### src/rtl/rock_step_sequencer.sv
// rock_step_sequencer: measures a stress baseline, requests one rocking step
// from the path finder, waits for the baby to settle, measures a window
// average and compares it with the baseline. Counts consecutive failures
// and raises a sticky alarm after MAX_FAIL of them.
module rock_step_sequencer #(
  parameter int unsigned SETTLE_CYCLES = 1000,
  parameter int unsigned WIN_LOG2      = 4,
  parameter int unsigned MAX_FAIL      = 7,
  parameter int unsigned CNT_W         = 16
) (
  input  logic       clk,
  input  logic       reset,
  input  logic       enable,
  input  logic       sample_valid,
  input  logic [7:0] huilVolume,
  input  logic [7:0] hartRitme,
  input  logic       step_ack,
  output logic       step_req,
  output logic       stress_dropped,
  output logic       alarm,
  output logic [2:0] fail_count,
  output logic [8:0] stress_avg,
  output logic       busy
);

  localparam int unsigned ACC_W = 9 + WIN_LOG2;

  typedef enum logic [2:0] {
    S_IDLE,
    S_BASELINE,
    S_REQ,
    S_SETTLE,
    S_MEASURE,
    S_EVAL,
    S_ALARM
  } state_t;

  state_t              state_q, state_d;
  logic [ACC_W-1:0]    acc_q, acc_d;
  logic [WIN_LOG2-1:0] smp_cnt_q, smp_cnt_d;
  logic [CNT_W-1:0]    settle_cnt_q, settle_cnt_d;
  logic [8:0]          baseline_q, baseline_d;
  logic [8:0]          stress_avg_q, stress_avg_d;
  logic [2:0]          fail_count_q, fail_count_d;
  logic                step_req_q, step_req_d;
  logic                stress_dropped_q, stress_dropped_d;
  logic                alarm_q, alarm_d;
  logic                busy_q, busy_d;

  logic [8:0]          sample_s;
  logic [ACC_W-1:0]    acc_sum;
  logic [8:0]          win_avg;
  logic                win_last;
  logic [3:0]          fail_inc;

  // Next-state, datapath and registered-output computation
  always_comb begin
    sample_s         = {1'b0, huilVolume} + {1'b0, hartRitme};
    acc_sum          = acc_q + ACC_W'(sample_s);
    win_avg          = acc_sum[ACC_W-1:WIN_LOG2];
    win_last         = sample_valid && (smp_cnt_q == '1);
    fail_inc         = {1'b0, fail_count_q} + 4'd1;

    state_d          = state_q;
    acc_d            = acc_q;
    smp_cnt_d        = smp_cnt_q;
    settle_cnt_d     = settle_cnt_q;
    baseline_d       = baseline_q;
    stress_avg_d     = stress_avg_q;
    fail_count_d     = fail_count_q;
    stress_dropped_d = 1'b0;

    case (state_q)
      S_IDLE: begin
        acc_d        = '0;
        smp_cnt_d    = '0;
        settle_cnt_d = '0;
        if (enable) state_d = S_BASELINE;
      end

      S_BASELINE: begin
        if (!enable) begin
          state_d = S_IDLE;
        end else if (sample_valid) begin
          if (win_last) begin
            baseline_d   = win_avg;
            stress_avg_d = win_avg;
            acc_d        = '0;
            smp_cnt_d    = '0;
            state_d      = S_REQ;
          end else begin
            acc_d     = acc_sum;
            smp_cnt_d = smp_cnt_q + WIN_LOG2'(1);
          end
        end
      end

      S_REQ: begin
        if (!enable) begin
          state_d = S_IDLE;
        end else if (step_ack && step_req_q) begin
          settle_cnt_d = '0;
          state_d      = S_SETTLE;
        end
      end

      S_SETTLE: begin
        if (!enable) begin
          state_d = S_IDLE;
        end else if (settle_cnt_q == CNT_W'(SETTLE_CYCLES - 1)) begin
          settle_cnt_d = '0;
          acc_d        = '0;
          smp_cnt_d    = '0;
          state_d      = S_MEASURE;
        end else begin
          settle_cnt_d = settle_cnt_q + CNT_W'(1);
        end
      end

      S_MEASURE: begin
        if (!enable) begin
          state_d = S_IDLE;
        end else if (sample_valid) begin
          if (win_last) begin
            // The drop pulse is registered here so it is visible during EVAL,
            // using the same comparison EVAL applies to the stored average.
            stress_avg_d     = win_avg;
            stress_dropped_d = (win_avg < baseline_q);
            acc_d            = '0;
            smp_cnt_d        = '0;
            state_d          = S_EVAL;
          end else begin
            acc_d     = acc_sum;
            smp_cnt_d = smp_cnt_q + WIN_LOG2'(1);
          end
        end
      end

      S_EVAL: begin
        if (!enable) begin
          state_d = S_IDLE;
        end else if (stress_avg_q < baseline_q) begin
          baseline_d   = stress_avg_q;
          fail_count_d = '0;
          state_d      = S_REQ;
        end else if (fail_inc == 4'(MAX_FAIL)) begin
          fail_count_d = 3'(MAX_FAIL);
          state_d      = S_ALARM;
        end else begin
          fail_count_d = fail_inc[2:0];
          state_d      = S_REQ;
        end
      end

      S_ALARM: begin
        state_d = S_ALARM;
      end

      default: begin
        state_d = S_IDLE;
      end
    endcase

    step_req_d = (state_d == S_REQ);
    alarm_d    = (state_d == S_ALARM);
    busy_d     = (state_d != S_IDLE) && (state_d != S_ALARM);
  end

  // State and output registers with synchronous reset
  always_ff @(posedge clk) begin
    if (reset) begin
      state_q          <= S_IDLE;
      acc_q            <= '0;
      smp_cnt_q        <= '0;
      settle_cnt_q     <= '0;
      baseline_q       <= '0;
      stress_avg_q     <= '0;
      fail_count_q     <= '0;
      step_req_q       <= 1'b0;
      stress_dropped_q <= 1'b0;
      alarm_q          <= 1'b0;
      busy_q           <= 1'b0;
    end else begin
      state_q          <= state_d;
      acc_q            <= acc_d;
      smp_cnt_q        <= smp_cnt_d;
      settle_cnt_q     <= settle_cnt_d;
      baseline_q       <= baseline_d;
      stress_avg_q     <= stress_avg_d;
      fail_count_q     <= fail_count_d;
      step_req_q       <= step_req_d;
      stress_dropped_q <= stress_dropped_d;
      alarm_q          <= alarm_d;
      busy_q           <= busy_d;
    end
  end

  assign step_req       = step_req_q;
  assign stress_dropped = stress_dropped_q;
  assign alarm          = alarm_q;
  assign fail_count     = fail_count_q;
  assign stress_avg     = stress_avg_q;
  assign busy           = busy_q;

endmodule
### config.mk
export PLATFORM = ihp-sg13g2
export DESIGN_NAME = rock_step_sequencer
export DESIGN_NICKNAME = d
export VERILOG_FILES = /design/src/rtl/rock_step_sequencer.sv
export SDC_FILE = /design/constraint.sdc
export NUM_CORES = 1
export LEC_CHECK = 0
export BUFFER_PORTS_ARGS = -buffer_cell sg13g2_buf_2
export CAP_MARGIN = 20
export CORE_MARGIN = 17
export CORE_UTILIZATION = 45
export CTS_CLUSTER_DIAMETER = 120
export DETAILED_ROUTE_END_ITERATION = 7
export PLACE_DENSITY = 0.7
export SLEW_MARGIN = 10
export SYNTH_ARGS = -nofsm -noshare
export SYNTH_HDL_FRONTEND = slang
export SYNTH_SLANG_ARGS = --single-unit
### constraint.sdc
create_clock -name clk -period 2.6 [get_ports clk]
set_input_delay 0.26 -clock clk [delete_from_list [all_inputs] [get_ports clk]]
set_output_delay 0.26 -clock clk [all_outputs]
set_load 0.02 [all_outputs]
### ihp-sg13g2_excerpts/config.mk
# Excerpt of ihp-sg13g2/config.mk
# The design's config.mk overrides what is set with ?=.
export DONT_USE_CELLS += \
sg13g2_lgcp_1 \
sg13g2_sighold \
sg13g2_slgcp_1 \
sg13g2_dfrbp_2
export CORE_MARGIN ?= 17.5
export PLACE_DENSITY ?= 0.65
export MIN_ROUTING_LAYER    ?= Metal2
export MAX_ROUTING_LAYER    ?= Metal5
### ihp-sg13g2_excerpts/tech.lef
# Excerpt of ihp-sg13g2/lef/sg13g2_tech.lef
LAYER Metal2
  TYPE ROUTING ;
  DIRECTION VERTICAL ;
  PITCH 0.48 ;
  WIDTH 0.20 ;
END Metal2
LAYER Metal3
  TYPE ROUTING ;
  DIRECTION HORIZONTAL ;
  PITCH 0.42 ;
  WIDTH 0.20 ;
END Metal3
LAYER Metal4
  TYPE ROUTING ;
  DIRECTION VERTICAL ;
  PITCH 0.48 ;
  WIDTH 0.20 ;
END Metal4
LAYER Metal5
  TYPE ROUTING ;
  DIRECTION HORIZONTAL ;
  PITCH 0.42 ;
  WIDTH 0.20 ;
END Metal5
# Excerpt of ihp-sg13g2/lef/sg13g2_stdcell.lef
SITE CoreSite
  CLASS CORE ;
  SIZE 0.48 BY 3.78 ;
END CoreSite
### ihp-sg13g2_excerpts/setRC.tcl
# Excerpt of ihp-sg13g2/setRC.tcl
# kohm/um and pF/um, for estimates until the routed wires are extracted.
set_layer_rc -layer Metal2 -resistance 2.53519E-03 -capacitance 1.69121E-04
set_layer_rc -layer Metal3 -resistance 1.54329E-03 -capacitance 1.82832E-04
set_layer_rc -layer Metal4 -resistance 6.31424E-04 -capacitance 1.66454E-04
set_layer_rc -layer Metal5 -resistance 6.84051E-04 -capacitance 8.57431E-05
set_wire_rc -signal -resistance 2.07259E-03 -capacitance 1.73072E-04
set_wire_rc -clock -resistance 2.48603E-03 -capacitance 1.44812E-04
### ihp-sg13g2_excerpts/cells.lib
/* Parts of the Liberty data used for synthesis and timing (excerpt, values as in the source).
   Cells: for some kinds of gate, the type with the most instances after synthesis of run 1. Some
   cells of the worst setup path after layout of run 1 are included. Delay tables are given for some
   arcs of that path, cut to the rows and columns near its slews and loads. Further tables are
   examples, with their first few index points only. Other cells, attributes and tables are omitted.
   */
/* ihp-sg13g2/lib/sg13g2_stdcell_typ_1p20V_25C.lib */
library (sg13g2_stdcell_typ_1p20V_25C) {
  delay_model : table_lookup;
  capacitive_load_unit (1,pf);
  leakage_power_unit : "1pW";
  time_unit : "1ns";
  voltage_unit : "1V";
  nom_temperature : 25;
  nom_voltage : 1.2;
  operating_conditions (sg13g2_stdcell_typ_1p20V_25C) {
    process : 1;
    temperature : 25;
    voltage : 1.2;
  }
  power_lut_template (POWER_7x7ds1) {
    variable_1 : input_transition_time;
    variable_2 : total_output_net_capacitance;
  }
  lu_table_template (TIMING_DELAY_7x7ds1) {
    variable_1 : input_net_transition;
    variable_2 : total_output_net_capacitance;
  }
  power_lut_template (passive_POWER_7x1ds1) {
    variable_1 : input_transition_time;
  }
  cell (sg13g2_a21oi_1) {
    area : 9.072;
    cell_leakage_power : 114.477;
    pin (Y) {
      direction : "output";
      function : "!((A1*A2)+B1)";
    }
    pin (A1) {
      direction : "input";
      capacitance : 0.00301392;
      rise_capacitance : 0.00298592;
      fall_capacitance : 0.00304192;
    }
    pin (A2) {
      direction : "input";
      capacitance : 0.00304949;
      rise_capacitance : 0.00309582;
      fall_capacitance : 0.00300316;
    }
    pin (B1) {
      direction : "input";
      capacitance : 0.00287829;
      rise_capacitance : 0.0029488;
      fall_capacitance : 0.00280779;
    }
  }
  cell (sg13g2_a21oi_2) {
    area : 14.5152;
    pin (Y) {
      direction : "output";
      function : "!((A1*A2)+B1)";
      timing () {
        related_pin : "A2";
        timing_sense : negative_unate;
        timing_type : combinational;
        cell_rise (TIMING_DELAY_7x7ds1) {
          index_1 ("0.0186, 0.0966");
          index_2 ("0.001, 0.0468");
          values ( \
            "0.0509954, 0.185723", \
            "0.0785486, 0.218856" \
          );
        }
      }
    }
    pin (A1) {
      direction : "input";
      capacitance : 0.00581304;
      rise_capacitance : 0.00575811;
      fall_capacitance : 0.00586796;
    }
    pin (A2) {
      direction : "input";
      capacitance : 0.00608028;
      rise_capacitance : 0.00617136;
      fall_capacitance : 0.0059892;
    }
    pin (B1) {
      direction : "input";
      capacitance : 0.00564011;
      rise_capacitance : 0.00578165;
      fall_capacitance : 0.00549856;
    }
  }
  cell (sg13g2_buf_1) {
    area : 7.2576;
    pin (X) {
      direction : "output";
      function : "A";
      timing () {
        related_pin : "A";
        timing_sense : positive_unate;
        timing_type : combinational;
        cell_fall (TIMING_DELAY_7x7ds1) {
          index_1 ("0.0186, 0.0966, 0.174, 0.3294");
          index_2 ("0.001, 0.0234, 0.039");
          values ( \
            "0.0526983, 0.107891, 0.142774", \
            "0.0854813, 0.142136, 0.177085", \
            "0.105421, 0.163464, 0.198522", \
            "0.132725, 0.194589, 0.229552" \
          );
        }
      }
    }
    pin (A) {
      direction : "input";
      capacitance : 0.00226339;
      rise_capacitance : 0.00229273;
      fall_capacitance : 0.00223405;
    }
  }
  cell (sg13g2_dfrbpq_1) {
    area : 48.9888;
    cell_leakage_power : 510.516;
    pin (Q) {
      direction : "output";
      function : "IQ";
    }
    pin (CLK) {
      direction : "input";
      capacitance : 0.00276968;
      rise_capacitance : 0.00296935;
      fall_capacitance : 0.00253673;
      internal_power () {
        rise_power (passive_POWER_7x1ds1) {
          index_1 ("0.0186, 0.0966, 0.174");
          values ( \
            "0.0110468, 0.0106605, 0.0106869" \
          );
        }
      }
    }
    pin (D) {
      direction : "input";
      capacitance : 0.00141962;
      rise_capacitance : 0.00140953;
      fall_capacitance : 0.00142972;
    }
    pin (RESET_B) {
      direction : "input";
      capacitance : 0.00508666;
      rise_capacitance : 0.00509659;
      fall_capacitance : 0.00507838;
    }
    ff (IQ,IQN) {
      clear : "RESET_B'";
      clocked_on : "CLK";
      next_state : "D";
    }
  }
  cell (sg13g2_inv_1) {
    area : 5.4432;
    pin (Y) {
      direction : "output";
      function : "!(A)";
      timing () {
        related_pin : "A";
        timing_sense : negative_unate;
        timing_type : combinational;
        cell_fall (TIMING_DELAY_7x7ds1) {
          index_1 ("0.0966, 0.174, 0.3294");
          index_2 ("0.001, 0.0234, 0.039");
          values ( \
            "0.0396842, 0.11785, 0.155482", \
            "0.0504068, 0.151895, 0.196172", \
            "0.0639681, 0.20284, 0.259958" \
          );
        }
      }
    }
    pin (A) {
      direction : "input";
      capacitance : 0.00286745;
      rise_capacitance : 0.0029192;
      fall_capacitance : 0.00281571;
    }
  }
  cell (sg13g2_nor2_1) {
    area : 7.2576;
    cell_leakage_power : 82.9235;
    pin (Y) {
      direction : "output";
      function : "!(A+B)";
      internal_power () {
        related_pin : "B";
        rise_power (POWER_7x7ds1) {
          index_1 ("0.0186, 0.0966");
          index_2 ("0.001, 0.0234");
          values ( \
            "0.00214703, 0.00254861", \
            "0.00206685, 0.00230515" \
          );
        }
      }
    }
    pin (A) {
      direction : "input";
      capacitance : 0.00304068;
      rise_capacitance : 0.00301218;
      fall_capacitance : 0.00306918;
    }
    pin (B) {
      direction : "input";
      capacitance : 0.00291906;
      rise_capacitance : 0.00299277;
      fall_capacitance : 0.00284534;
    }
  }
  cell (sg13g2_nor2_2) {
    area : 10.8864;
    pin (Y) {
      direction : "output";
      function : "!(A+B)";
      timing () {
        related_pin : "A";
        timing_sense : negative_unate;
        timing_type : combinational;
        cell_rise (TIMING_DELAY_7x7ds1) {
          index_1 ("0.0186, 0.0966");
          index_2 ("0.001, 0.0234");
          values ( \
            "0.0393946, 0.106203", \
            "0.0627281, 0.136898" \
          );
        }
      }
    }
    pin (A) {
      direction : "input";
      capacitance : 0.00580332;
      rise_capacitance : 0.0057576;
      fall_capacitance : 0.00584904;
    }
    pin (B) {
      direction : "input";
      capacitance : 0.00560432;
      rise_capacitance : 0.00575112;
      fall_capacitance : 0.00545751;
    }
  }
  cell (sg13g2_xnor2_1) {
    area : 14.5152;
    pin (Y) {
      direction : "output";
      function : "!(A^B)";
      timing () {
        related_pin : "A";
        timing_sense : non_unate;
        timing_type : combinational;
        cell_rise (TIMING_DELAY_7x7ds1) {
          index_1 ("0.0966, 0.174");
          index_2 ("0.001, 0.0234, 0.039, 0.0648");
          values ( \
            "0.0819378, 0.218583, 0.308879, 0.457737", \
            "0.0990472, 0.246367, 0.337443, 0.486359" \
          );
        }
      }
    }
    pin (A) {
      direction : "input";
      capacitance : 0.00562179;
      rise_capacitance : 0.00565498;
      fall_capacitance : 0.0055886;
    }
    pin (B) {
      direction : "input";
      capacitance : 0.00508831;
      rise_capacitance : 0.00510961;
      fall_capacitance : 0.00506701;
    }
  }
}
## After elaboration in Yosys (flattened, before gate mapping)

Cells that the tools add are included.

- Add/sub/neg operators: 5
- Order comparisons: 2
- Eq/ne operators: 23
- Muxes and demuxes: 40
- Bitwise operators: 4
- Reduce and logical (&&, ||, !) cells: 15

Operators by type and width:

| cell | number |
|---|---|
| 2-to-1 mux 13 bit | 5 |
| 2-to-1 mux 16 bit | 4 |
| 2-to-1 mux 3 bit | 16 |
| one-hot mux 16 bit (3 select lines) | 1 |
| 2-to-1 mux 9 bit | 5 |
| one-hot mux 13 bit (3 select lines) | 1 |
| one-hot mux 3 bit (7 select lines) | 1 |
| 2-to-1 mux 4 bit | 5 |
| < comparator 9 bit | 2 |
| != test 2 bit, second input constant | 9 |
| one-hot mux 9 bit (2 select lines) | 1 |
| adder 16 x 1 -> 16 bit, second input constant | 1 |
| == test 16 x 10 -> 1 bit, second input constant | 1 |
| adder 13 x 9 -> 13 bit | 1 |
| == test 3 bit, second input constant | 4 |
| one-hot mux 4 bit (3 select lines) | 1 |
| adder 8 x 8 -> 9 bit | 1 |
| == test 3 x 2 -> 1 bit, second input constant | 3 |
| nonzero test 3 bit | 3 |
| AND reduction 4 bit | 2 |
| AND reduction 6 bit | 1 |
| AND reduction 5 bit | 1 |
| OR reduction 5 bit | 1 |
| adder 3 x 1 -> 4 bit, second input constant | 1 |
| 12 further kinds | 18 |

- Flip-flop bits (word level): 61
- Input port bits: 21
- Output and inout port bits: 16

## Logic depth before layout (Yosys ltp)

Gate-level depths: netlist of run 1.

- Depth after elaboration: 8
- Gate-level depth with buffers: 17
- Mapped depth without buffers: 13

## Least setup slack after synthesis of run 1

Ideal clock, no wire load.

- Path type: input to register
- Start point: in huilVolume[1]
- End point: reg baseline_q[8]
- Setup time: 122 ps
- Arrival time: 2002 ps
- Required time: 2478 ps
- Setup slack: 476 ps
- Stages: 16
- Buffers on the path: 3
- Cell sequence: xnor2_1 -> xnor2_1 -> nand3_1 -> a221oi_1 -> buf_4 -> nor2_2 -> o21ai_1 -> a21oi_1 -> nor3_2 -> buf_8 -> nand3_1 -> buf_4 -> xnor2_1 -> a21oi_1 -> a21oi_1 -> nor2_1

- Word-level cells in the longest chain between the ends: 6

RTL lines:

| what | RTL line | source |
|---|---|---|
| start, declared | 15 | `input logic [7:0] huilVolume,` |
| adder 8 x 8 -> 9 bit | 58 | `sample_s = {1'b0, huilVolume} + {1'b0, hartRitme};` |
| adder 13 x 9 -> 13 bit | 59 | `acc_sum = acc_q + ACC_W'(sample_s);` |
| 2-to-1 mux 9 bit | 85 | `if (win_last) begin` |
| 2-to-1 mux 9 bit | 84 | `end else if (sample_valid) begin` |
| 2-to-1 mux 9 bit | 82 | `if (!enable) begin` |
| one-hot mux 9 bit (2 select lines) | 73 | `case (state_q)` |
| end signal, assigned | 188 | `baseline_q <= baseline_d;` |
| end, declared | 42 | `logic [8:0] baseline_q, baseline_d;` |

Every way passes these cells. The select of a mux whose other input is x is not followed.
A chain may end at the register's enable or synchronous reset.

## Worst setup path in the final report of run 1

- Start point: reg acc_q[2]
- End point: reg stress_dropped_q (netlist: stress_dropped)

- Word-level cells in the longest chain between the ends: 2

RTL lines:

| what | RTL line | source |
|---|---|---|
| start, declared | 39 | `logic [ACC_W-1:0] acc_q, acc_d;` |
| start signal, assigned | 173 | `acc_q <= '0;` |
| start signal, assigned | 185 | `acc_q <= acc_d;` |
| adder 13 x 9 -> 13 bit | 59 |  |
| < comparator 9 bit | 128 | `stress_dropped_d = (win_avg < baseline_q);` |
| end signal, assigned | 192 | `stress_dropped_q <= stress_dropped_d;` |
| end, declared | 46 | `logic stress_dropped_q, stress_dropped_d;` |

Every way passes these cells.

## The excerpt's cells in the synthesized netlist of run 1

Instances and area:

| cell type | number | area (um^2) |
|---|---|---|
| nor2_1 | 80 | 580.6 |
| dfrbpq_1 | 61 | 2988.3 |
| a21oi_1 | 58 | 526.2 |
| xnor2_1 | 36 | 522.5 |
| inv_1 | 31 | 168.7 |
| buf_1 | 30 | 217.7 |
| a21oi_2 | 1 | 14.5 |
| nor2_2 | 1 | 10.9 |
| other types (27) | 293 | 2933.2 |
| total | 591 | 7962.7 |

## Slew, load and delay along the final worst setup path of run 1

Loads are pin plus wire capacitance. Wire resistance can move a delay away from a plain table lookup.

- Path type: register to register
- Launch clock arrival: 0.3302 ns

Arcs:

| cell type | arc | edge in and out | wire delay to the input (ns) | slew at the input (ns) | fanout | load (pF) | cell delay (ns) |
|---|---|---|---|---|---|---|---|
| dfrbpq_1 | CLK to Q | rise to fall | 0.0000 | 0.0302 | 7 | 0.0329 | 0.2355 |
| a21oi_1 | B1 to Y | fall to rise | 0.0006 | 0.1064 | 3 | 0.0134 | 0.1532 |
| nor3_1 | C to Y | rise to fall | 0.0001 | 0.1411 | 2 | 0.0095 | 0.0868 |
| a221oi_1 | A1 to Y | fall to rise | 0.0001 | 0.0695 | 3 | 0.0115 | 0.2202 |
| nand3_1 | A to Y | rise to fall | 0.0001 | 0.2083 | 3 | 0.0118 | 0.1746 |
| buf_1 | A to X | fall to fall | 0.0001 | 0.1433 | 3 | 0.0139 | 0.1305 |
| nor2_2 | A to Y | fall to rise | 0.0002 | 0.0540 | 3 | 0.0168 | 0.0993 |
| o21ai_1 | A1 to Y | rise to fall | 0.0002 | 0.0874 | 3 | 0.0152 | 0.1347 |
| xnor2_1 | A to Y | fall to rise | 0.0001 | 0.1079 | 7 | 0.0299 | 0.2603 |
| inv_1 | A to Y | rise to fall | 0.0002 | 0.2725 | 2 | 0.0127 | 0.1241 |
| a22oi_1 | A2 to Y | fall to rise | 0.0001 | 0.0933 | 1 | 0.0062 | 0.1217 |
| and4_1 | D to X | rise to rise | 0.0001 | 0.0945 | 2 | 0.0142 | 0.2158 |
| nand2_1 | B to Y | rise to fall | 0.0003 | 0.0805 | 1 | 0.0047 | 0.0715 |
| a21o_1 | A1 to X | fall to fall | 0.0001 | 0.0718 | 1 | 0.0080 | 0.1325 |
| a21oi_2 | A2 to Y | fall to rise | 0.0001 | 0.0412 | 1 | 0.0018 | 0.0612 |

- Arrival time: 2.5546 ns
- Required time: 2.8113 ns
- Setup slack: 0.2567 ns

==> results of run 1 <==
-- synthesized netlist by cell type (6+ instances only) --
cell and instances:
o21ai_1 51, inv_1 31, nand4_1 14, xor2_1 9, a21oi_1 58, nor4_1 6
buf_1 30, and3_1 6, and2_1 15, nand3_1 22, a21o_1 6, nor2_1 80
nand2_1 52, a22oi_1 19, a221oi_1 13, xnor2_1 36, dfrbpq_1 61, nor3_1 13
nor2b_1 20, nand2b_1 15
-- timing repair --
action / CTS / global route
endpoints found under the setup margin: 0 / 2
endpoints found under the hold margin: 0 / 0
setup buffers: 0 / 4
-- flip-flops by register name (all words and copies together) (netlist names) --
signal,count
baseline_q,9
alarm,1
busy,1
stress_avg,9
settle_cnt_q,16
stress_dropped,1
state_q,3
smp_cnt_q,4
step_req,1
acc_q,13
fail_count,3
-- per-layer routing --
metal   global-route usage (%)  vias to the layer above  part of all wire, %
Metal1                       -                     2243                    -
Metal2                    18.8                     1862                   54
Metal4                  0.0489                        0                  3.6
Metal5                       0                        -                    0
Metal3                    10.9                      115                   43
-- through the flow --
stage / hold WS, ns / instances / setup slack (ns)
2_1_floorplan: 0.282 / 651 / 0.476
3_3_place_gp: 0.297 / 679 / 0.109
3_5_place_dp: 0.299 / 679 / 0.00298
4_1_cts: 0.108 / 699 / 0.252
5_1_grt: 0.108 / 703 / 0.0660
6_report: 0.122 / 703 / 0.257
-- placed cells by master (no fill, tap or decap), types with 6 or more instances in the layout --
master and count:
nor4_1 6, nor2_1 80, a21oi_1 58, and2_1 15, nor3_1 13, a22oi_1 19
a221oi_1 13, and3_1 6, tiehi 61, buf_8 16, buf_2 37, buf_1 32
a21o_1 6, nand2b_1 15, nand4_1 14, nand3_1 22, nor2b_1 20, xnor2_1 36
o21ai_1 51, inv_1 34, xor2_1 9, nand2_1 52, dfrbpq_1 61
-- kinds of logic after synthesis --
| logic type | after synthesis | share of synthesized area, % |
|---|---|---|
| simple gates | 265 | 28.9 |
| compound gates | 148 | 18.5 |
| buf+inv | 68 | 6.11 |
| flops | 61 | 37.5 |
| xor+xnor | 45 | 8.20 |
| mux | 3 | 0.684 |
| other cells | 1 | 0.0911 |
-- how the worst max path moves through the flow --
stage                     slack (ns)                   from                          to  cells after the start
final                           0.26  acc_q[2]$_SDFFE_PP0P_   stress_dropped$_SDFF_PP0_                     14
after global routing            0.07  acc_q[2]$_SDFFE_PP0P_   stress_dropped$_SDFF_PP0_                     14
after CTS                       0.25  acc_q[2]$_SDFFE_PP0P_   stress_dropped$_SDFF_PP0_                     13
after detailed placement       0.003          huilVolume[1]   stress_dropped$_SDFF_PP0_                     15
after global placement          0.11          huilVolume[1]   stress_dropped$_SDFF_PP0_                     15
after floorplan                 0.48          huilVolume[1]  baseline_q[8]$_SDFFE_PP0P_                     16
-- layout make-up --
cell class | instances | area, um^2
inverter | 31 | 169
timing repair buffer | 69 | 568
sequential | 61 | 2990
multi-input combinational | 461 | 4480
fill | 1012 | 7970
clock inverter | 3 | 16.3
clock buffer | 17 | 392
tie | 61 | 443
-- power groups by stage --
stage | Combinational [mW] | Sequential [mW] | Clock, mW
CTS | 0.277 | 1.29 | 0.753
detailed placement | 0.275 | 1.30 | 0
global placement | 0.268 | 1.30 | 0
finish | 0.284 | 1.29 | 0.730
global route | 0.322 | 1.29 | 0.797
floorplan | 0.213 | 1.30 | 0
==> reports/results.tsv, run 1 <==
metric	value	unit
rr_endpoint	stress_dropped$_SDFF_PP0_	
clock_latency	0.33	ns
hold_viol_final	0	
power_density	255	nW/um^2
cts-resized-gates	0	
place.detailed.hpwl	11.2	mm
ys_types	35	
final_core_util	53.2	%
slowest_stage	xnor2_1	
ctsHoldBuffers	0	
htree_levels	4	
cap_violations	0	
grt_max_degree	17	
wl	14.2	mm
yosysTopAreaCell	dfrbpq_1	
worstSetupEndpointType	flip-flop	
final_cell_area	9060	um^2
placedInstanceArea	8620	um^2
worst_slew_pin_slew	0.486	ns
netlist.area_leader.share	37.5	%
vias	4220	
reg2reg_from	acc_q[2]$_SDFFE_PP0P_	
initial_core_util	46.8	%
switching_share	19.7	%
finalCriticalPeriod	2.34	ns
slew_headroom	80.6	%
netSwitchingPower	455	uW
rsz0062_at_grt	no	
cts_tree	done	
wl_metal2	7.66	mm
grt_pass1_wl	24.0	mm
fanout_violations	1	
finalSetupTns	0	ns
crit_required	2.81	ns
crit_arrival	2.55	ns
leakage	528	nW
routed-wl-metal3	6.05	mm
max_freq	427	MHz
clkTransAtPathRegs	0.03	ns
ys_seq_area_share	37.5	%
wl_per_cell	20.2	um
path_max_fanout	7	
num_rows	34	
grt_usage	7.18	%
numPortBuffers	36	
yosys-top-cells-area	dfrbpq_1, nor2_1, a21oi_1	
holdPathStages	2	
antenna_cells	0	
cp_slowest_stage_delay	0.26	ns
pwr-share-seq	56.0	%
reg2reg_depth	14	
crit_type	flip-flop to flip-flop	
p_int	1.85	mW
critPathLaunchType	flip-flop	
violations	fanout limit	
finalMaxSlewViolations	0	
drt_iter0_drc	239	
syn2layout_area_growth	13.7	%
p_comb_share	12.3	%
drc	0	
syn_inst	591	
taps	0	
synthesis.area	7960	um^2
fin_skew	0.00556	ns
num_io_pins	37	
grt_pass1_vias	4076	
critPathTopFamily	compound AO/OA/AOI/OAI gates	
synth-main-ff-cell	dfrbpq_1	
peakVddDrop	2.25	mV
antenna_found_initial	0	
fin_nets	723	
clockPowerShare	31.7	%
metal4_length	507	um
firstDrtPassIters	5	
grt_overflow_total	0	
core	17000	um^2
cts_sinks	61	
place.gp.congestion	0.465	
rrSetupSlack	0.26	ns
cts_made_buffers	17	
min_to	settle_cnt_q[0]$_SDFFE_PP0P_	
die_y	167	um
crit_buf_inv	2	
p_total	2.31	mW
die_area	27900	um^2
drive_above_1_share	8.53	%
ant_nets	0	
hold_path.class	input port to flip-flop	
syn_area_per_cell	13.5	um^2
path_cells	a21oi_1 -> nor3_1 -> a221oi_1 -> nand3_1 -> buf_1 -> nor2_2 -> o21ai_1 -> xnor2_1 -> inv_1 -> a22oi_1 -> and4_1 -> nand2_1 -> a21o_1 -> a21oi_2	
fin_crit_sh	90.1	%
setup_violations	0	
worstHoldStart	reset	
yosysWarnings	1	
yosys_register_bits	61	
viasPerCell	6.00	
cts_buffer_depth	2	
clockRootBuffer	buf_4	
status	complete, but fails checks	
die_x	167	um
Note: power is estimated with default switching activity, not from simulation.
==> inputs of run 2 (changes only) <==
--- a/config.mk
+++ b/config.mk
@@ -7,6 +7,7 @@
 export LEC_CHECK = 0
 export BUFFER_PORTS_ARGS = -buffer_cell sg13g2_buf_2
 export CAP_MARGIN = 20
+export CORE_ASPECT_RATIO = 1.2
 export CORE_MARGIN = 17
 export CORE_UTILIZATION = 45
 export CTS_CLUSTER_DIAMETER = 120
@@ -16,3 +17,4 @@
 export SYNTH_ARGS = -nofsm -noshare
 export SYNTH_HDL_FRONTEND = slang
 export SYNTH_SLANG_ARGS = --single-unit
+export TNS_END_PERCENT = 50
==> reports/results.tsv, run 2 (synthesis gave the netlist of run 1 again) <==
metric	value	unit	change
clock_latency	0.29	ns	was 0.33 ns
holdPathStages	3		was 2
worstHoldStart	enable		was reset
num_io_pins	37		unchanged
path_max_fanout	5		was 7
drive_above_1_share	8.57	%	was 8.53%
clockRootBuffer	buf_8		was buf_4
final_common_cell	nor2_1		unchanged
hold_path.class	input port to flip-flop		unchanged
highest_layer	Metal4		unchanged
path_common_cell	o21ai_1		
p_int	2.31	mW	was 1.85 mW
status	complete, but fails checks		unchanged
antenna_cells	0		unchanged
netSwitchingPower	538	uW	was 455 uW
grt_max_degree	17		unchanged
place.gp.congestion	0.471		was 0.465
ant_nets	0		unchanged
peakVddDrop	4.55	mV	was 2.25 mV
metal4_length	798	um	was 507 um
leakage	545	nW	was 528 nW
max_freq	429	MHz	was 427 MHz
finalSetupTns	0	ns	unchanged
finalMaxSlewViolations	0		unchanged
crit_buf_inv	1		was 2
rr_endpoint	stress_dropped$_SDFF_PP0_		unchanged
drc	0		unchanged
slowest_stage	a221oi_1		was xnor2_1
cts_made_buffers	17		unchanged
grt_pass1_wl	24.5	mm	was 24.0 mm
ctsHoldBuffers	0		unchanged
reg2reg_from	acc_q[1]$_SDFFE_PP0P_		was acc_q[2]$_SDFFE_PP0P_
placedInstanceArea	8600	um^2	was 8620 um^2
final_cell_area	9390	um^2	was 9060 um^2
fanout_violations	1		unchanged
pwr-share-seq	45.4	%	was 56.0%
reg2reg_depth	14		unchanged
die_area	27900	um^2	about the same
initial_core_util	45.8	%	was 46.8%
crit_required	2.77	ns	was 2.81 ns
viasPerCell	6.10		was 6.00
htree_levels	4		unchanged
crit_arrival	2.50	ns	was 2.55 ns
worstSetupPathDepth	14		unchanged
core	17400	um^2	was 17000 um^2
place.detailed.hpwl	11.3	mm	was 11.2 mm
wl	14.6	mm	was 14.2 mm
die_y	180	um	was 167 um
rrSetupSlack	0.27	ns	was 0.26 ns
hold_viol_final	0		unchanged
cts_buffer_depth	2		unchanged
routed-wl-metal3	5.70	mm	was 6.05 mm
setup_violations	0		unchanged
switching_share	18.9	%	was 19.7%
antenna_found_initial	0		unchanged
fin_skew	0.00642	ns	was 0.00556 ns
cts_tree	done		unchanged
numPortBuffers	36		unchanged
fin_nets	720		was 723
critPathTopFamily	compound AO/OA/AOI/OAI gates		unchanged
wl_metal2	8.12	mm	was 7.66 mm
finalCriticalPeriod	2.33	ns	was 2.34 ns
path_cells	o21ai_1 -> nand2_1 -> nand3_1 -> a221oi_1 -> buf_1 -> o21ai_1 -> nand2_1 -> xor2_1 -> o21ai_1 -> nand4_1 -> and4_1 -> nor4_1 -> a21o_1 -> a21oi_2		was a21oi_1 -> nor3_1 -> a221oi_1 -> nand3_1 -> buf_1 -> nor2_2 -> o21ai_1 -> xnor2_1 -> inv_1 -> a22oi_1 -> and4_1 -> nand2_1 -> a21o_1 -> a21oi_2
wl_per_cell	20.9	um	was 20.2 um
crit_type	flip-flop to flip-flop		unchanged
violations	fanout limit		unchanged
slew_headroom	83.2	%	was 80.6%
clockPowerShare	44.5	%	was 31.7%
cp_slowest_stage_delay	0.29	ns	was 0.26 ns
firstDrtPassIters	4		was 5
largest_register_ffs	16		unchanged
top_regs	settle_cnt_q: 16 flops, acc_q: 13 flops		unchanged
worstSetupEndpointType	flip-flop		unchanged
nFillCells	998		was 1012
rsz0062_at_grt	yes		was no
die_x	155	um	was 167 um
vias	4268		was 4220
final_cell_mix	nor2_1, dfrbpq_1, tiehi		unchanged
clkTransAtPathRegs	0.03	ns	about the same
num_rows	38		was 34
syn2layout_area_growth	18.0	%	was 13.7%
cts_sinks	61		unchanged
grt_overflow_total	0		unchanged
drt_iter0_drc	316		was 239
critPathLaunchType	flip-flop		unchanged
power_density	303	nW/um^2	was 255 nW/um^2
grt_pass1_vias	4131		was 4076
top_register	settle_cnt_q		unchanged
worst_slew_pin_slew	0.420	ns	was 0.486 ns
taps	0		unchanged
fin_crit_sh	89.7	%	was 90.1%
min_to	state_q[1]$_SDFF_PP0_		was settle_cnt_q[0]$_SDFFE_PP0P_
p_comb_share	10.0	%	was 12.3%
grt_usage	7.44	%	was 7.18%
cap_violations	0		unchanged
==> run 2: changes by cell type in the layout (fill, tap and decap cells not counted), sizes merged <==
cell,before,now
buf,86,83
==> run 2: power by group through the flow <==
stage / clock network, mW / logic [mW] / registers, mW
CTS: 1.29 / 0.278 / 1.29
finish: 1.27 / 0.286 / 1.29
floorplan: 0 / 0.213 / 1.30
global placement: 0 / 0.268 / 1.30
detailed placement: 0 / 0.275 / 1.30
global route: 1.34 / 0.320 / 1.29
==> run 2: worst reg2reg max path, delay by kind of cell (launching register included) <==
family	cells	stage delay (ns)
DFF	1	0.22
and+or+nand+nor	6	0.82
AOI/OAI and AO/OA	6	0.89
buffers and inverters	1	0.17
xor gates and xnor gates	1	0.15
==> run 2: final cells by class <==
class                   count  area (um^2)  share of cell area, %
flip-flops and latches     61         2990                   31.8
inverters                  31          169                   1.80
tie cells                  61          443                   4.71
repair buffers             66          546                   5.81
clock buffers              17          749                   7.98
multi-input cells         461         4480                   47.7
clock inverters             3         16.3                  0.174
==> run 2: how the worst max path moves through the flow <==
stage / from / endpoint / slack (ns)
6_report: acc_q[1]$_SDFFE_PP0P_ / stress_dropped$_SDFF_PP0_ / 0.27
5_1_grt: acc_q[1]$_SDFFE_PP0P_ / baseline_q[8]$_SDFFE_PP0P_ / -0.02
4_1_cts: acc_q[2]$_SDFFE_PP0P_ / stress_dropped$_SDFF_PP0_ / 0.21
3_5_place_dp: huilVolume[1] / stress_dropped$_SDFF_PP0_ / 0.03
3_3_place_gp: huilVolume[1] / stress_dropped$_SDFF_PP0_ / 0.15
2_1_floorplan: huilVolume[1] / baseline_q[8]$_SDFFE_PP0P_ / 0.48
==> run 2: what timing repair did <==
action                                  CTS  global route
endpoints found under the setup margin    0             2
endpoints found under the hold margin     0             0
gates resized for setup                   0             0
setup buffers                             0             3
==> run 2: per-stage QoR <==
stage	instances	worst slack [ns]	hold slack, ns	utilization [%]	total power [mW]
CTS	697	0.215	0.163	53.9	2.86
finish	700	0.268	0.185	54.1	2.85
global route	700	-0.0194	0.175	54.1	2.95
detailed placement	677	0.0310	0.303	49.5	1.58
floorplan	651	0.476	0.282	-	1.51
global placement	677	0.148	0.294	49.5	1.57
==> run 2: layer usage <==
layer	vias to the layer above	track usage [%]
Metal5	-	0
Metal4	0	0.430
Metal3	139	10.3
Metal2	1890	20.3
Metal1	2239	-
==> inputs of run 3 (changes only) <==
==> constraint.sdc (replaced) <==
create_clock -name clk -period 2.3 [get_ports clk]
set_input_delay 0.23 -clock clk [delete_from_list [all_inputs] [get_ports clk]]
set_output_delay 0.23 -clock clk [all_outputs]
set_load 0.02 [all_outputs]
==> reports/results.tsv, run 3 (synthesis gave the netlist of run 1 again) <==
metric	value	unit	change
status	complete, but fails checks		unchanged
violations	fanout limit		unchanged
cts_sinks	61		unchanged
routed-wl-metal3	5.53	mm	was 5.70 mm
wl_metal2	8.20	mm	was 8.12 mm
fin_crit_sh	93.0	%	was 89.7%
layout_setup_ws	0.160	ns	was 0.268 ns
num_io_pins	37		unchanged
power_density	335	nW/um^2	was 303 nW/um^2
fanout_violations	1		unchanged
final_common_cell	nor2_1		unchanged
reg2reg_from	acc_q[1]$_SDFFE_PP0P_		unchanged
grt_max_degree	17		unchanged
numPortBuffers	36		unchanged
grt_pass1_wl	24.4	mm	was 24.5 mm
taps	0		unchanged
top_register	settle_cnt_q		unchanged
slew_headroom	80.9	%	was 83.2%
antenna_found_initial	0		unchanged
hold_ws	0.124	ns	was 0.185 ns
critPathLaunch	acc_q[1]$_SDFFE_PP0P_		unchanged
drive_above_1_share	10.5	%	was 8.57%
place.gp.congestion	0.468		was 0.471
drc	0		unchanged
viasPerCell	6.07		was 6.10
hold_viol_final	0		unchanged
htree_levels	4		unchanged
place.detailed.hpwl	11.4	mm	was 11.3 mm
hold_path.class	input port to flip-flop		unchanged
worst_slew_pin_slew	0.478	ns	was 0.420 ns
clkTransAtPathRegs	0.03	ns	about the same
finalMaxSlewViolations	0		unchanged
syn2layout_area_growth	21.7	%	was 18.0%
cap_violations	0		unchanged
crit_type	flip-flop to flip-flop		unchanged
antenna_cells	0		unchanged
ctsHoldBuffers	0		unchanged
final_cell_area	9690	um^2	was 9390 um^2
worstHoldStart	reset		was enable
metal4_length	1.01	mm	was 798 um
die_x	155	um	unchanged
fin_nets	752		was 720
leakage	526	nW	was 545 nW
firstDrtPassIters	4		unchanged
critPathLaunchType	flip-flop		unchanged
clockRootBuffer	buf_8		unchanged
nFillCells	1007		was 998
cts_tree	done		unchanged
drt_iter0_drc	315		was 316
worstSetupEndpointType	flip-flop		unchanged
initial_core_util	45.8	%	unchanged
crit_arrival	2.31	ns	was 2.50 ns
die_y	180	um	unchanged
grt_usage	7.43	%	was 7.44%
clock_latency	0.29	ns	about the same
core	17400	um^2	unchanged
cts_buffer_depth	2		unchanged
fin_skew	0.00901	ns	was 0.00642 ns
largest_register_ffs	16		unchanged
placedInstanceArea	8740	um^2	was 8600 um^2
cts_made_buffers	17		unchanged
vias	4442		was 4268
final_cell_mix	nor2_1, tiehi, dfrbpq_1		was nor2_1, dfrbpq_1, tiehi
setup_violations	0		unchanged
num_rows	38		unchanged
top_regs	settle_cnt_q: 16 flops, acc_q: 13 flops		unchanged
grt_overflow_total	0		unchanged
holdPathStages	2		was 3
finalCriticalPeriod	2.14	ns	was 2.33 ns
die_area	27900	um^2	unchanged
max_freq	467	MHz	was 429 MHz
crit_required	2.47	ns	was 2.77 ns
ant_nets	0		unchanged
wl	14.8	mm	was 14.6 mm
place_ws	-0.0386	ns	was 0.0310 ns
path_max_fanout	5		unchanged
peakVddDrop	5.34	mV	was 4.55 mV
grt_pass1_vias	4247		was 4131
reg2reg_depth	15		was 14
wl_per_cell	20.2	um	was 20.9 um
==> run 3: cell count changes in the layout (fill, tap and decap cells not counted), sizes merged <==
cell  before  now
buf       83  115
==> run 3: worst max-delay path, stage by stage, from the launching register on <==
cell      delay, ns
dfrbpq_2       0.21
o21ai_1        0.07
nand4_1        0.06
nand3_1        0.13
a221oi_1       0.21
buf_2          0.14
buf_1          0.11
or3_2          0.10
nand4_1        0.10
or4_1          0.23
o21ai_1        0.09
nand4_1        0.17
and4_1         0.16
nor4_2         0.09
a21o_1         0.11
a21oi_2        0.05
==> run 3: report_power, final <==
group	internal (mW)	switching [mW]
Combinational	0.140	0.220
Clock	1.04	0.385
Sequential	1.45	0.00934
Total	2.63	0.614
==> run 3: final timing paths <==
kind	to	slack, ns
min reg2reg	settle_cnt_q[9]$_SDFFE_PP0P_	0.31
max	stress_dropped$_SDFF_PP0_	0.16
min	fail_count[0]$_SDFFE_PP0P_	0.12
max reg2reg	stress_dropped$_SDFF_PP0_	0.16
==> run 3: what timing repair did <==
action,CTS,global route
setup endpoints to repair,0,8
setup buffers,0,17
gates resized for setup,0,13
==> run 3: area by class of cell <==
| type | instances | area (um^2) | share of cell area (%) |
|---|---|---|---|
| multi-input cells | 461 | 4530 | 46.7 |
| flip-flops and latches | 61 | 2990 | 30.9 |
| repair buffers | 98 | 789 | 8.15 |
| clock buffers | 17 | 749 | 7.73 |
| tie cells | 61 | 443 | 4.57 |
| inverters | 31 | 171 | 1.76 |
| clock inverters | 3 | 16.3 | 0.169 |
==> run 3: metrics by stage <==
| stage | std cells | total power, mW | setup TNS (ns) | util (%) |
|---|---|---|---|---|
| finish | 732 | 3.25 | 0 | 55.8 |
| global route | 732 | 3.36 | -0.0263 | 55.8 |
| CTS | 715 | 3.25 | 0 | 54.7 |
| detailed placement | 695 | 1.80 | -0.0448 | 50.3 |
| global placement | 695 | 1.80 | 0 | 50.3 |
| floorplan | 651 | 1.71 | 0 | - |
==> run 3: layer usage <==
metal   track usage, %  part of all wire, %  vias to the layer above
Metal5               0                 0.36                        -
Metal4           0.480                  6.8                        8
Metal3            9.77                   37                      173
Metal2            20.9                   55                     1954
Metal1               -                    -                     2307
